$ cat src/rtl/pieo_post_deq_priority_if.sv
// PIEO dequeue, transmit and re-enqueue handshake bundle
// master = scheduler side, slave = PIEO / downstream / tracker side
interface pieo_post_deq_priority_if #(
  parameter int NUM_FIFO = 3,
  parameter int ID_LOG   = 2,
  parameter int RANK_LOG = 1,
  parameter int TIME_LOG = 1
);
  localparam int ELEM_W = ID_LOG + RANK_LOG + TIME_LOG;

  logic                pieo_ready_for_deq;
  logic                pieo_deq_trigger;
  logic                pieo_deq_valid;
  logic                pieo_deq_empty;
  logic [ELEM_W-1:0]   pieo_deq_element;
  logic [NUM_FIFO-1:0] fifo_empty;
  logic                tx_enable;
  logic                tx_req;
  logic [ID_LOG-1:0]   tx_fifo_id;
  logic [RANK_LOG-1:0] tx_rank;
  logic                tx_ack;
  logic                tx_done;
  logic                reenq_valid;
  logic [ID_LOG-1:0]   reenq_fifo_id;
  logic                reenq_ready;

  modport master (
    input  pieo_ready_for_deq, pieo_deq_valid,
    input  pieo_deq_empty, pieo_deq_element,
    input  fifo_empty, tx_enable, tx_ack,
    input  tx_done, reenq_ready,
    output pieo_deq_trigger, tx_req, tx_fifo_id,
    output tx_rank, reenq_valid, reenq_fifo_id
  );

  modport slave (
    output pieo_ready_for_deq, pieo_deq_valid,
    output pieo_deq_empty, pieo_deq_element,
    output fifo_empty, tx_enable, tx_ack,
    output tx_done, reenq_ready,
    input  pieo_deq_trigger, tx_req, tx_fifo_id,
    input  tx_rank, reenq_valid, reenq_fifo_id
  );
endinterface

$ cat src/rtl/pieo_post_deq_priority.sv
// Dequeue-side scheduler: pull PIEO head, transmit from its FIFO,
// and hand the FIFO ID back for re-insertion while it still has packets
module pieo_post_deq_priority #(
  parameter int NUM_FIFO    = 3,
  parameter int ID_LOG      = 2,
  parameter int RANK_LOG    = 1,
  parameter int TIME_LOG    = 1,
  parameter int TIMEOUT_LOG = 8,
  parameter int CNT_W       = 32
) (
  input  logic             clk,
  input  logic             rst_n,
  pieo_post_deq_priority_if.master bus,
  output logic             busy,
  output logic             err_pulse,
  output logic [CNT_W-1:0] deq_count,
  output logic [CNT_W-1:0] err_count
);

  typedef enum logic [2:0] {
    S_IDLE, S_REQ, S_WAIT_ELEM,
    S_TX, S_WAIT_DONE, S_REENQ
  } state_t;

  state_t state_q, state_d;

  logic [TIMEOUT_LOG-1:0] tmo_q, tmo_d, tmo_inc;
  logic                   tmo_hit;

  logic                trig_q, trig_d;
  logic                txr_q, txr_d;
  logic [ID_LOG-1:0]   txid_q, txid_d;
  logic [RANK_LOG-1:0] txrk_q, txrk_d;
  logic                rev_q, rev_d;
  logic [ID_LOG-1:0]   reid_q, reid_d;
  logic                errp_q, errp_d;
  logic [CNT_W-1:0]    deqc_q, deqc_d;
  logic [CNT_W-1:0]    errc_q, errc_d;

  logic [ID_LOG-1:0]   elem_id;
  logic [RANK_LOG-1:0] elem_rank;
  logic [TIME_LOG-1:0] unused_time;
  logic                id_bad;
  logic                fifo_keep;
  logic                start;

  // send_time only matters to the PIEO; it is unpacked and dropped here
  assign elem_id     = bus.pieo_deq_element[ID_LOG-1:0];
  assign elem_rank   = bus.pieo_deq_element[ID_LOG+:RANK_LOG];
  assign unused_time = bus.pieo_deq_element[ID_LOG+RANK_LOG+:TIME_LOG];
  assign id_bad      = int'(elem_id) >= NUM_FIFO;
  assign fifo_keep   = !bus.fifo_empty[txid_q];
  assign start       = bus.pieo_ready_for_deq && bus.tx_enable;
  assign tmo_inc     = tmo_q + 1'b1;
  assign tmo_hit     = tmo_inc == {TIMEOUT_LOG{1'b1}};

  // state, timeout counter and registered outputs
  always_ff @(posedge clk) begin
    if (!rst_n) begin
      state_q <= S_IDLE;
      tmo_q   <= '0;
      trig_q  <= 1'b0;
      txr_q   <= 1'b0;
      txid_q  <= '0;
      txrk_q  <= '0;
      rev_q   <= 1'b0;
      reid_q  <= '0;
      errp_q  <= 1'b0;
      deqc_q  <= '0;
      errc_q  <= '0;
    end else begin
      state_q <= state_d;
      tmo_q   <= tmo_d;
      trig_q  <= trig_d;
      txr_q   <= txr_d;
      txid_q  <= txid_d;
      txrk_q  <= txrk_d;
      rev_q   <= rev_d;
      reid_q  <= reid_d;
      errp_q  <= errp_d;
      deqc_q  <= deqc_d;
      errc_q  <= errc_d;
    end
  end

  // next-state and element-wait timeout
  always_comb begin
    state_d = state_q;
    tmo_d   = tmo_q;
    unique case (state_q)
      S_IDLE: begin
        if (start) state_d = S_REQ;
      end
      S_REQ: begin
        state_d = S_WAIT_ELEM;
        tmo_d   = '0;
      end
      S_WAIT_ELEM: begin
        if (bus.pieo_deq_valid) begin
          if (bus.pieo_deq_empty || id_bad)
            state_d = S_IDLE;
          else
            state_d = S_TX;
        end else begin
          tmo_d = tmo_inc;
          if (tmo_hit) state_d = S_IDLE;
        end
      end
      S_TX: begin
        if (bus.tx_ack) begin
          if (!bus.tx_done)
            state_d = S_WAIT_DONE;
          else if (fifo_keep)
            state_d = S_REENQ;
          else
            state_d = S_IDLE;
        end
      end
      S_WAIT_DONE: begin
        if (bus.tx_done)
          state_d = fifo_keep ? S_REENQ : S_IDLE;
      end
      S_REENQ: begin
        if (bus.reenq_ready) state_d = S_IDLE;
      end
      default: state_d = S_IDLE;
    endcase
  end

  // next values of the registered outputs and statistics
  always_comb begin
    trig_d = 1'b0;
    txr_d  = txr_q;
    txid_d = txid_q;
    txrk_d = txrk_q;
    rev_d  = rev_q;
    reid_d = reid_q;
    errp_d = 1'b0;
    deqc_d = deqc_q;
    errc_d = errc_q;
    unique case (state_q)
      S_IDLE: begin
        trig_d = start;
      end
      S_REQ: begin
      end
      S_WAIT_ELEM: begin
        if (bus.pieo_deq_valid) begin
          if (!bus.pieo_deq_empty) begin
            if (id_bad) begin
              errp_d = 1'b1;
              errc_d = errc_q + CNT_W'(1);
            end else begin
              txid_d = elem_id;
              txrk_d = elem_rank;
              txr_d  = 1'b1;
            end
          end
        end else if (tmo_hit) begin
          errp_d = 1'b1;
          errc_d = errc_q + CNT_W'(1);
        end
      end
      S_TX: begin
        if (bus.tx_ack) begin
          txr_d = 1'b0;
          if (bus.tx_done) begin
            deqc_d = deqc_q + CNT_W'(1);
            if (fifo_keep) begin
              rev_d  = 1'b1;
              reid_d = txid_q;
            end
          end
        end
      end
      S_WAIT_DONE: begin
        if (bus.tx_done) begin
          deqc_d = deqc_q + CNT_W'(1);
          if (fifo_keep) begin
            rev_d  = 1'b1;
            reid_d = txid_q;
          end
        end
      end
      S_REENQ: begin
        if (bus.reenq_ready) rev_d = 1'b0;
      end
      default: begin
      end
    endcase
  end

  assign bus.pieo_deq_trigger = trig_q;
  assign bus.tx_req           = txr_q;
  assign bus.tx_fifo_id       = txid_q;
  assign bus.tx_rank          = txrk_q;
  assign bus.reenq_valid      = rev_q;
  assign bus.reenq_fifo_id    = reid_q;
  assign busy                 = state_q != S_IDLE;
  assign err_pulse            = errp_q;
  assign deq_count            = deqc_q;
  assign err_count            = errc_q;

endmodule

$ cat src/flat_wrapper.sv
// flat-port wrapper written by rule: the top's interface ports become plain ports
module pieo_post_deq_priority_flat 
#(
  parameter int NUM_FIFO    = 3,
  parameter int ID_LOG      = 2,
  parameter int RANK_LOG    = 1,
  parameter int TIME_LOG    = 1,
  parameter int TIMEOUT_LOG = 8,
  parameter int CNT_W       = 32
)
  (clk, rst_n, busy, err_pulse, deq_count, err_count, bus_pieo_ready_for_deq, bus_pieo_deq_valid, bus_pieo_deq_empty, bus_pieo_deq_element, bus_fifo_empty, bus_tx_enable, bus_tx_ack, bus_tx_done, bus_reenq_ready, bus_pieo_deq_trigger, bus_tx_req, bus_tx_fifo_id, bus_tx_rank, bus_reenq_valid, bus_reenq_fifo_id);
  pieo_post_deq_priority_if #(.NUM_FIFO(NUM_FIFO), .ID_LOG(ID_LOG), .RANK_LOG(RANK_LOG), .TIME_LOG(TIME_LOG)) bus_i ();
  input  logic clk;
  input  logic rst_n;
  output logic busy;
  output logic err_pulse;
  output logic [CNT_W-1:0] deq_count;
  output logic [CNT_W-1:0] err_count;
  input wire logic [$bits(bus_i.pieo_ready_for_deq)-1:0] bus_pieo_ready_for_deq;
  input wire logic [$bits(bus_i.pieo_deq_valid)-1:0] bus_pieo_deq_valid;
  input wire logic [$bits(bus_i.pieo_deq_empty)-1:0] bus_pieo_deq_empty;
  input wire logic [$bits(bus_i.pieo_deq_element)-1:0] bus_pieo_deq_element;
  input wire logic [$bits(bus_i.fifo_empty)-1:0] bus_fifo_empty;
  input wire logic [$bits(bus_i.tx_enable)-1:0] bus_tx_enable;
  input wire logic [$bits(bus_i.tx_ack)-1:0] bus_tx_ack;
  input wire logic [$bits(bus_i.tx_done)-1:0] bus_tx_done;
  input wire logic [$bits(bus_i.reenq_ready)-1:0] bus_reenq_ready;
  output wire logic [$bits(bus_i.pieo_deq_trigger)-1:0] bus_pieo_deq_trigger;
  output wire logic [$bits(bus_i.tx_req)-1:0] bus_tx_req;
  output wire logic [$bits(bus_i.tx_fifo_id)-1:0] bus_tx_fifo_id;
  output wire logic [$bits(bus_i.tx_rank)-1:0] bus_tx_rank;
  output wire logic [$bits(bus_i.reenq_valid)-1:0] bus_reenq_valid;
  output wire logic [$bits(bus_i.reenq_fifo_id)-1:0] bus_reenq_fifo_id;
  assign bus_i.pieo_ready_for_deq = bus_pieo_ready_for_deq;
  assign bus_i.pieo_deq_valid = bus_pieo_deq_valid;
  assign bus_i.pieo_deq_empty = bus_pieo_deq_empty;
  assign bus_i.pieo_deq_element = bus_pieo_deq_element;
  assign bus_i.fifo_empty = bus_fifo_empty;
  assign bus_i.tx_enable = bus_tx_enable;
  assign bus_i.tx_ack = bus_tx_ack;
  assign bus_i.tx_done = bus_tx_done;
  assign bus_i.reenq_ready = bus_reenq_ready;
  assign bus_pieo_deq_trigger = bus_i.pieo_deq_trigger;
  assign bus_tx_req = bus_i.tx_req;
  assign bus_tx_fifo_id = bus_i.tx_fifo_id;
  assign bus_tx_rank = bus_i.tx_rank;
  assign bus_reenq_valid = bus_i.reenq_valid;
  assign bus_reenq_fifo_id = bus_i.reenq_fifo_id;
  pieo_post_deq_priority #(.NUM_FIFO(NUM_FIFO), .ID_LOG(ID_LOG), .RANK_LOG(RANK_LOG), .TIME_LOG(TIME_LOG), .TIMEOUT_LOG(TIMEOUT_LOG), .CNT_W(CNT_W)) u_core (.clk(clk), .rst_n(rst_n), .bus(bus_i), .busy(busy), .err_pulse(err_pulse), .deq_count(deq_count), .err_count(err_count));
endmodule
$ cat config.mk
export PLATFORM = ihp-sg13g2
export DESIGN_NAME = pieo_post_deq_priority_flat
export DESIGN_NICKNAME = d
export VERILOG_FILES = /design/src/rtl/pieo_post_deq_priority_if.sv /design/src/rtl/pieo_post_deq_priority.sv /design/src/flat_wrapper.sv
export SDC_FILE = /design/constraint.sdc
export NUM_CORES = 1
export LEC_CHECK = 0
export BUFFER_PORTS_ARGS = -buffer_cell sg13g2_buf_2
export CAP_MARGIN = 20
export CORE_MARGIN = 20
export CORE_UTILIZATION = 40
export DETAILED_ROUTE_END_ITERATION = 8
export GPL_TIMING_DRIVEN = 0
export REMOVE_ABC_BUFFERS = 1
export SYNTH_ARGS = -nofsm -noshare
export SYNTH_HDL_FRONTEND = slang
export SYNTH_SLANG_ARGS = --single-unit
export TNS_END_PERCENT = 20
$ cat constraint.sdc
create_clock -name clk -period 1.9 [get_ports clk]
set_clock_uncertainty 0.2 [all_clocks]
set_input_delay 0.19 -clock clk [delete_from_list [all_inputs] [get_ports clk]]
set_output_delay 0.19 -clock clk [all_outputs]
set_load 0.02 [all_outputs]
# Word level (Yosys, flattened, before mapping)
# Cells that the tools add are included.
[op_classes] add_sub_neg=3 mux=39 bitwise=2 n_reduce_logical=18 eq_ne=17 n_lt_le_gt_ge=2
[ops] op="two-way mux 32 bit" n=6
[ops] op="adder 32 x 1 -> 32 bit, second input constant" n=2
[ops] op="one-hot mux 32 bit (2 select lines)" n=1
[ops] op="two-way mux 3 bit" n=8
[ops] op="one-hot mux 3 bit (6 select lines)" n=1
[ops] op="inequality test 2 bit, second input constant" n=8
[ops] op="one-hot mux 8 bit (2 select lines)" n=1
[ops] op="two-way mux 1 bit" n=13
[ops] op="AND reduction 5 bit" n=2
[ops] op="adder 8 x 1 -> 8 bit, second input constant" n=1
[ops] op="equality test 8 bit, second input constant" n=1
[ops] op="two-way mux 2 bit" n=4
[ops] op="two-way mux 8 bit" n=1
[ops] op="AND reduction 2 bit" n=4
[ops] op="AND reduction 4 bit" n=2
[ops] op="nonzero test 2 bit" n=4
[ops] op="equality test 3 x 2 -> 1 bit, second input constant" n=2
[ops] op="equality test 3 bit, second input constant" n=2
[ops] op="nonzero test 3 bit" n=2
[ops] op="inequality test 2 x 1 -> 1 bit, second input constant" n=2
[ops] op="one-hot mux 2 bit (2 select lines)" n=1
[ops] op="equality test 3 x 1 -> 1 bit, second input constant" n=1
[ops] op="zero test 3 bit" n=1
[ops] op="less-than comparator 2 x 3 -> 1 bit, second input constant" n=1
[ops] op="9 further kinds" n=10
[word_totals] inputBits=16 ff_bits=84 output_inout_bits=74

# Logic depth before layout (Yosys ltp)
# Gate-level depths: netlist (run 1).
[depth] ltp_word=6 mapped_depth=9 mapped_depth_nobuf=5

# Least setup slack after synthesis (run 1)
# Ideal clock, no wire load.
[synth_timing] path_kind="register -> register" startpoint="register u_core.errc_q[6], in the netlist u_core.err_count[6]" endpoint="register u_core.errc_q[31], in the netlist u_core.err_count[31]" required_time_ns=1.578 arrival_ns=1.295 synth_period_minus_slack_ns=1.617 setup_ns=0.122 setup_slack_ns=0.283 path_stages_with_launch=8 cell_sequence="dfrbpq_1 -> nand4_1 -> or4_1 -> buf_4 -> or4_1 -> buf_4 -> nor3_2 -> mux2_1"
[synth_via] elab_chain_cells=4
[synth_lines] element="start: declaration" line_no="pieo_post_deq_priority.sv:38" source="logic [CNT_W-1:0] errc_q, errc_d;"
[synth_lines] element="start signal: assignment" line_no="pieo_post_deq_priority.sv:82" source="errc_q <= errc_d;"
[synth_lines] element="adder 32 x 1 -> 32 bit *" line_no="pieo_post_deq_priority.sv:152, pieo_post_deq_priority.sv:161"
[synth_lines] element="two-way mux 32 bit" line_no="pieo_post_deq_priority.sv:150" source="if (id_bad) begin"
[synth_lines] element="two-way mux 32 bit" line_no="pieo_post_deq_priority.sv:149" source="if (!bus.pieo_deq_empty) begin"
[synth_lines] element="two-way mux 32 bit *" line_no="pieo_post_deq_priority.sv:148" source="if (bus.pieo_deq_valid) begin"
# Mark *: on every way between the ends. The rest lies on a longest branch, timed or not. The select of a mux whose other input is x is not followed.
# A chain may end at the register's enable or synchronous reset.

# Worst setup path in the final report (run 1)
[layout_timing] startpoint="register u_core.state_q[2]" endpoint="register u_core.errc_q[13], in the netlist u_core.err_count[13]"
[layout_via] elab_chain_cells=2
[layout_lines] element="start: declaration" line_no="pieo_post_deq_priority.sv:25" source="state_t state_q, state_d;"
[layout_lines] element="start signal: assignment" line_no="pieo_post_deq_priority.sv:72" source="state_q <= state_d;"
[layout_lines] element="equality test 3 x 2 -> 1 bit" line_no="pieo_post_deq_priority.sv:141" source="unique case (state_q)"
[layout_lines] element="AND reduction 4 bit (no source line)"
# Every way passes these cells.

==> qor.yml, run 1 <==
outcome: "finished with violations"
violations: "max-fanout violations"
io_buffers: 88
place.gp.congestion: 0.540
wirelength_um: 17200
slew_headroom_pct: 88.0
crit_type: "register to register"
grt_usage_pct: 6.62
setup_tns_ns: 0
hp-class: "input port to register"
multi_input_comb_area_um2: 4060
hold_viol: 0
die-area_um2: 35100
cp_data_arrival_time_ns: 1.79
p_switching_mw: 0.864
wl_per_cell_um: 23.0
whs_ns: 0.102
drc: 0
p_sw_share_pct: 18.2
ant_nets: 0
synth-xor-area-share_pct: 4.18
worstRegToRegCells: 9
design.core.area_um2: 21100
via_per_inst: 5.39
placementRows: 38
die_h_um: 187
clk_latency_ns: 0.30
r2r_end: "u_core.err_count[13]"
cp-endpoint: "u_core.err_count[13]"
cp-start-kind: "register"
cp-startpoint: "u_core.state_q[2]"
nNetsFinal: 753
fillers: 1215
cts_root_buffer: "buf_8"
synth.avg_cell_area_um2: 16.4
final_util_pct: 52.4
drv_fanout: 1
cts_buffer_depth: 2
finalWorstSetupSlack_ns: 0.0861
drt_first_iter_violations: 132
peakVddDrop_uv: 13700
synth_comb_area_leader: "simple AND/OR/NAND/NOR gates"
worst_pin_slew_ns: 0.301
rsz0062_at_grt: "no"
synthMuxAreaShare_pct: 6.28
pre_cts_slack_ns: -0.156
path_max_fanout: 8
cts.clk_slew.worst_paths_ns: 0.03
vias: 4023
layout_min_cycle_time_ns: 1.81
drv_slew: 0
first_pass_iters: 4
rrSetupSlack_ns: 0.09
synth-simple-area-share_pct: 29.2
grt_pass1_vias: 4154
antenna_found_initial: 0
cts_buffers: 17
setup_viol: 0
start_util_pct: 41.1
cts_sinks: 84
cts_tree: "done"
ys.flop_type: "dfrbpq_1"
seq_area_um2: 4120
p_per_area_nw_per_um2: 430
grt_max_degree: 17
combPwrFrac_pct: 8.7
p_int_mw: 3.89
diodes: 0
fmax_ghz: 0.551
cp.required_ns: 1.88
htree_num_levels: 4
well_tap_count: 0
grt_overflow: 0
ys_ff_latch: 84
ioPinCount: 90
reg2reg_from: "u_core.state_q[2]"
yosysWarnings: 1
grt_pass1_wl_um: 27200
ys_seq_area_share_pct: 47.4
synth.cell_area_um2: 8670
die_w_um: 187
power_frac_seq_pct: 52.0
synth-compound-area-share_pct: 6.59
power_leakage_nw: 680
fin_crit_sh_pct: 95.5
hpwlAfterDp_um: 13200
crit_path_end_kind: "register"
clockPowerShare_pct: 39.3
syn_inst: 530
drv_cap: 0
drive_gt1_share_pct: 18.3
synth_cell_types: 33
area_delta_synth_final_pct: 27.4
==> per-stage QoR <==
step | cells | area (um^2) | power, mW
floorplan | 574 | 8880 | 2.74
finish | 747 | 11100 | 4.75
CTS | 744 | 11000 | 4.79
detailed placement | 702 | 9970 | 2.87
global route | 747 | 11100 | 4.90
global placement | 662 | 9680 | 2.84
==> placed cells by master (no fill, tap or decap), types with 4 or more instances in the layout <==
cell type	netlist	layout
nor3_2	7	10
nor3_1	26	23
or3_1	8	8
and2_1	33	33
inv_1	27	39
a21oi_1	24	24
buf_16	1	16
nand2b_1	6	6
and4_1	7	7
xnor2_1	24	24
or2_1	6	5
o21ai_1	25	25
nand3_1	16	16
buf_2	9	98
nor2b_1	4	4
a21o_1	4	4
nor4_2	3	5
buf_1	21	36
nand4_1	14	14
nor4_1	12	10
dlygate4sd3_1	0	9
dfrbpq_1	84	84
tiehi	1	84
nor2_1	66	66
or4_1	6	5
nand2_1	32	32
nand3b_1	15	15
mux2_1	30	30
==> sequential cells by signal (all words and copies together) (netlist names) <==
signal,cells
u_core.deq_count,32
u_core.tmo_q,8
u_core.bus.reenq_valid,1
u_core.bus.reenq_fifo_id,2
u_core.err_pulse,1
u_core.state_q,3
u_core.bus.tx_fifo_id,2
u_core.bus.tx_req,1
u_core.bus.pieo_deq_trigger,1
u_core.bus.tx_rank,1
u_core.err_count,32
==> layout make-up <==
cell class | count | share of cell area (%)
flip-flops and latches | 84 | 37.2
multi-input cells | 379 | 36.7
repair buffers | 144 | 11.9
clock buffers | 17 | 6.78
tie cells | 84 | 5.52
inverters | 27 | 1.33
clock inverters | 12 | 0.591
==> cells in the mapped netlist (8+ instances only) <==
cell	instances	share of area, %
dfrbpq_1	84	47
nor2_1	66	5.5
and2_1	33	3.5
nand2_1	32	2.7
mux2_1	30	6.3
inv_1	27	1.7
nor3_1	26	2.7
o21ai_1	25	2.6
a21oi_1	24	2.5
xnor2_1	24	4.0
buf_1	21	1.8
nand3_1	16	1.7
nand3b_1	15	2.2
nand4_1	14	1.8
nor4_1	12	1.5
buf_2	9	0.94
buf_4	8	1.3
or3_1	8	1.2
==> repair_timing <==
item / 4_1_cts / 5_1_grt
setup endpoints to repair: 27 / 24
gates resized for setup: 9 / 10
pin swaps: 3 / 4
hold buffers: 9 / 0
setup buffers: 4 / 3
hold endpoints to repair: 7 / 0
==> cell families (layout without fill, tap and decap cells) <==
family          count (synthesis)  count (layout)
simple gates                  265             265
xor+xnor                       25              25
flops                          84              84
mux                            30              30
compound gates                 59              59
buf+inv                        66             200
other cells                     1              84
==> per-layer routing <==
layer	wire length, um	global-route usage [%]	share of wire, %
Metal4	169	0.0127	0.98
Metal5	0	0	0
Metal2	9630	17.0	56
Metal3	7390	10.2	43
==> how the worst min path moves through the flow <==
stage | end | depth (start not counted) | startpoint
after floorplan | u_core.bus.reenq_fifo_id[0] | 1 | rst_n
after global placement | u_core.bus.tx_rank | 2 | u_core.bus.tx_rank
after detailed placement | u_core.bus.tx_req | 2 | u_core.bus.tx_req
after CTS | u_core.bus.tx_rank | 5 | bus_pieo_deq_valid
after global routing | u_core.bus.tx_rank | 5 | bus_pieo_deq_valid
final | u_core.bus.tx_rank | 5 | bus_pieo_deq_valid
==> power groups by stage <==
| stage | logic [mW] | clock network, mW | registers [mW] |
|---|---|---|---|
| after floorplan | 0.228 | 0 | 2.51 |
| after global placement | 0.326 | 0 | 2.52 |
| after detailed placement | 0.381 | 0 | 2.49 |
| after CTS | 0.408 | 1.91 | 2.47 |
| after global routing | 0.456 | 1.97 | 2.47 |
| final | 0.415 | 1.87 | 2.47 |
==> worst max-delay path: stages (launching register included) <==
cell	delay (ns)
dfrbpq_1	0.19
buf_2	0.13
buf_2	0.13
or2_2	0.21
nor3_2	0.15
a21oi_2	0.07
buf_2	0.13
buf_2	0.13
nor3_1	0.16
mux2_1	0.19
Note: power is estimated with default switching activity, not from simulation.
==> run 2: changes to the inputs <==
Settings changed: ABC_AREA from default to 1.
==> qor.yml, run 2 <==
outcome: "finished with violations"
violations: "max-fanout violations, negative setup slack"
hp-class: "input port to register"
ant_nets: 0
synth_comb_area_leader: "simple AND/OR/NAND/NOR gates"
place.gp.congestion: 0.546
synth_area_leaders: "dfrbpq_1 55%, nor3_1 8.6%, nor2_1 8.5%"
pre_cts_slack_ns: -0.420
yosysWarnings: 1
worst_pin_slew_ns: 0.277
fillers: 1011
drv_cap: 0
synth-xor-area-share_pct: 0.195
yosysTopAreaCellShare_pct: 55.2
cp-startpoint: "u_core.state_q[2]"
wl_per_cell_um: 20.1
cts_sinks: 84
grt_usage_pct: 7.15
cts.clk_slew.worst_paths_ns: 0.04
power_leakage_nw: 513
slew_headroom_pct: 88.9
cts_buffer_depth: 2
well_tap_count: 0
synth.cell_area_um2: 7450
synth.avg_cell_area_um2: 15.0
cpMostUsedCell: "nand2_2"
diodes: 0
syn_inst: 496
drv_fanout: 1
crit_family: "simple AND/OR/NAND/NOR gates"
fmax_ghz: 0.474
final_cell_mix: "101 x buf_2, 91 x buf_1, 84 x tiehi"
clk_latency_ns: 0.34
die_w_um: 176
ys_ff_latch: 84
cpPeakStageDelay_ns: 0.20
crit_type: "register to register"
synth-simple-area-share_pct: 32.4
drc: 0
die_h_um: 176
synth-compound-area-share_pct: 5.36
setup_viol: 24
grt_overflow: 0
ys_top_cells_by_count: "87 x nor2_1, 84 x dfrbpq_1, 76 x inv_1"
synth_cell_types: 25
vias: 4047
synth_top_area_cell: "dfrbpq_1"
fin_crit_sh_pct: 111
grt_max_degree: 17
die-area_um2: 31100
cp.required_ns: 1.91
nNetsFinal: 817
drt_first_iter_violations: 159
stdcell_count: 811
drive_gt1_share_pct: 23.3
via_per_inst: 4.99
postLayoutCellArea_um2: 10500
ys.flop_type: "dfrbpq_1"
io_buffers: 88
layout_min_cycle_time_ns: 2.11
antenna_found_initial: 0
crit_buf_inv: 3
cts_tree: "done"
peakVddDrop_uv: 6700
cts_root_buffer: "buf_4"
ys_seq_area_share_pct: 55.2
p_total_mw: 4.00
rsz0062_at_grt: "yes"
ioPinCount: 90
cp_data_arrival_time_ns: 2.12
cp-start-kind: "register"
grt_pass1_vias: 4048
htree_num_levels: 4
cts_buffers: 17
path_max_fanout: 4
cp_slowest_cell: "dfrbpq_2"
dpl-instance-area_um2: 8890
reg2reg_from: "u_core.state_q[2]"
wirelength_um: 16300
hold_viol: 0
start_util_pct: 41.4
worstHoldStart: "bus_pieo_deq_empty"
layout.cells.most_common: "buf_2"
design.core.area_um2: 18000
area_delta_synth_final_pct: 41.3
grt_pass1_wl_um: 25700
placementRows: 35
finalWorstSetupSlack_ns: -0.210
first_pass_iters: 7
whs_ns: 0.0460
dp_cells: 673
hpwlAfterDp_um: 11100
crit_path_end_kind: "register"
synthMuxAreaShare_pct: 0
p_per_area_nw_per_um2: 380
drv_slew: 0
path_cells: "inv_2 -> nand3_1 -> nand2_2 -> nand3b_1 -> nor2_2 -> nand2_2 -> nor2b_2 -> nand2_2 -> nor3_2 -> buf_2 -> nand2_2 -> nor2b_2 -> nand2_2 -> nor3_2 -> nand3_1 -> inv_2 -> nor2_2 -> nor3_2"
synth.most_common_cell: "nor2_1"
run 2: cell count changes after synthesis, moves of 13 or more:
cell,change
nor2_1,+21
xnor2_1,-23
buf_1,-13
and2_1,-29
mux2_1,-30
nand2_1,+13
inv_1,+49
nor3_1,+45
run 2: per-stage QoR:
| step | util (%) | setup TNS [ns] |
|---|---|---|
| 5_1_grt | 58.6 | -6.46 |
| 3_5_place_dp | 49.5 | -6.58 |
| 6_report | 58.6 | -2.56 |
| 4_1_cts | 58.0 | -2.12 |
| 3_3_place_gp | 48.9 | -9.64 |
| 2_1_floorplan | - | -0.161 |
run 2: power by group:
part	switching, mW	total [mW]	internal [mW]
Sequential	0.0267	2.48	2.46
Clock	0.485	1.14	0.654
Combinational	0.227	0.381	0.153
run 2: cells by family after synthesis:
family	count (synthesis)
xor gates and xnor gates	1
DFF	84
other	1
and+or+nand+nor	279
AOI/OAI and AO/OA	43
buffers and inverters	88
run 2: worst paths after layout:
| kind | cells past startpoint | slack [ns] | to |
|---|---|---|---|
| max | 18 | -0.21 | u_core.deq_count[31] |
| min | 4 | 0.05 | u_core.bus.tx_req |
| max reg2reg | 18 | -0.21 | u_core.deq_count[31] |
| min reg2reg | 2 | 0.09 | u_core.tmo_q[7] |
run 2: layer usage:
metal,GRT usage (%),wire length [um],up-vias
Metal1,-,-,2212
Metal2,19.3,9340,1773
Metal4,0.132,393,0
Metal5,0,0,-
Metal3,10.3,6600,62
run 2: final cells by class:
type	count	area, um^2	share of cell area (%)
sequential	84	4130	39.2
multi-input combinational	323	2970	28.2
timing repair buffer	211	1910	18.1
tie	84	610	5.79
inverter	80	457	4.34
clock buffer	17	392	3.72
clock inverter	12	65.3	0.620
run 2: worst min-delay path, delay by kind of cell:
family          cells  cell delay (ns)
simple gates        2             0.18
compound gates      1             0.12
buf+inv             1             0.06
run 2: repair_timing:
item	CTS	global route
resized for setup	21	39
hold endpoints to repair	11	0
setup buffers	100	25
pin swaps	22	26
endpoints found under the setup margin	29	48
hold buffers	16	0
==> run 3: changes to the inputs <==
Settings changed: PLACE_DENSITY_LB_ADDON from default to 0.08, REMOVE_ABC_BUFFERS 1 to default.
==> qor.yml, run 3 (synthesized netlist as in run 2, its figures left out) <==
p_total_mw: 4.02
path_max_fanout: 4
via_per_inst: 5.08
wl_metal2_um: 8910
rsz0062_at_grt: "yes"
fin_crit_sh_pct: 110
whs_ns: 0.00592
cts_sinks: 84
die_h_um: 176
drv_cap: 0
die-area_um2: 31100
nNetsFinal: 809
path_cells: "nand3_1 -> buf_1 -> nor2_2 -> nand3b_1 -> buf_1 -> buf_1 -> buf_1 -> buf_1 -> buf_1 -> buf_1 -> buf_1 -> buf_1 -> buf_1 -> buf_1 -> buf_2 -> buf_8 -> inv_2 -> nand2_2 -> inv_2 -> o21ai_1 -> a21oi_1"
grt_pass1_wl_um: 26000
hpwlAfterDp_um: 11900
drv_slew: 0
setup_viol: 24
peakVddDrop_uv: 4730
violations: "max-fanout violations, negative setup slack"
hold_viol: 0
finalWorstSetupSlack_ns: -0.191
area_delta_synth_final_pct: 40.6
crit_type: "register to register"
power_leakage_nw: 511
design.core.area_um2: 18000
cts.clk_slew.worst_paths_ns: 0.03
setup_tns_ns: -1.98
final_cell_mix: "99 x buf_2, 90 x buf_1, 84 x tiehi"
clk_latency_ns: 0.33
cts_root_buffer: "buf_4"
final_util_pct: 58.3
ant_nets: 0
drive_gt1_share_pct: 24.4
place.gp.congestion: 0.525
stdcell_count: 803
wirelength_um: 16600
worst_pin_slew_ns: 0.293
wl_per_cell_um: 20.7
ioPinCount: 90
grt_overflow: 0
drv_fanout: 1
io_buffers: 87
crit_family: "buffers and inverters"
antenna_found_initial: 0
grt_usage_pct: 7.26
hp-class: "input port to register"
layout.cells.most_common: "buf_2"
cpPeakStageDelay_ns: 0.22
layout_min_cycle_time_ns: 2.09
die_w_um: 176
p_per_area_nw_per_um2: 384
cpMostUsedCell: "buf_1"
diodes: 0
grt_pass1_vias: 4183
dr_wl_metal4_um: 301
cts_tree: "done"
well_tap_count: 0
cp.required_ns: 1.91
cp-start-kind: "register"
first_pass_iters: 6
drt_first_iter_violations: 126
crit_path_end_kind: "register"
start_util_pct: 41.4
grt_max_degree: 17
placementRows: 35
slew_headroom_pct: 88.3
crit_buf_inv: 15
highest_layer: "Metal4"
outcome: "finished with violations"
vias: 4077
dp_cells: 674
cts_buffers: 17
cp_data_arrival_time_ns: 2.10
fmax_ghz: 0.478
cp_slowest_cell: "dfrbpq_2"
wl_metal3_um: 7380
htree_num_levels: 4
cts_buffer_depth: 2
drc: 0
[run 3: routing by layer]
| layer | global-route usage, % | up-vias |
|---|---|---|
| Metal3 | 11.6 | 63 |
| Metal2 | 18.0 | 1803 |
| Metal1 | - | 2211 |
| Metal4 | 0.219 | 0 |
| Metal5 | 0 | - |
[run 3: area by class of cell]
cell class / count / area (um^2)
buffer: 8 / 58.1
clock buffer: 17 / 392
clock inverter: 12 / 65.3
fill: 1038 / 7500
inverter: 80 / 459
multi-input combinational: 323 / 3020
sequential: 84 / 4130
tie: 84 / 610
timing repair buffer: 195 / 1730
[run 3: power breakdown]
group          internal (mW)  switching (mW)
logic                  0.162           0.250
clock network          0.654           0.473
registers               2.46          0.0285
total                   3.27           0.752
[run 3: worst paths after layout]
kind                          startpoint                          end  slack (ns)  depth (start not counted)
min                        bus_tx_enable            u_core.state_q[1]       0.006                          4
min reg2reg  u_core.bus.reenq_fifo_id[1]  u_core.bus.reenq_fifo_id[1]        0.09                          2
max reg2reg            u_core.state_q[0]  u_core.bus.reenq_fifo_id[0]       -0.19                         21
max                    u_core.state_q[0]  u_core.bus.reenq_fifo_id[0]       -0.19                         21
[run 3: timing repair]
action	CTS	global route
setup buffers	99	12
gates resized for setup	31	39
pin swaps	19	23
endpoints found under the hold margin	13	0
hold buffers	11	0
setup endpoints to repair	28	49
[run 3: through the flow]
stage                     area [um^2]  worst slack (ns)
after floorplan                  8050           -0.0442
after global placement           8840            -0.378
after detailed placement         8900            -0.422
after CTS                       10400            -0.102
after global routing            10500            -0.307
final                           10500            -0.191
[run 3: worst reg2reg max path: cells and delay by family (launching register included)]
family	cells	stage delay, ns
buffers and inverters	15	1.03
AND/OR/NAND/NOR	4	0.39
flip-flops	1	0.22
AO/OA/AOI/OAI	2	0.13
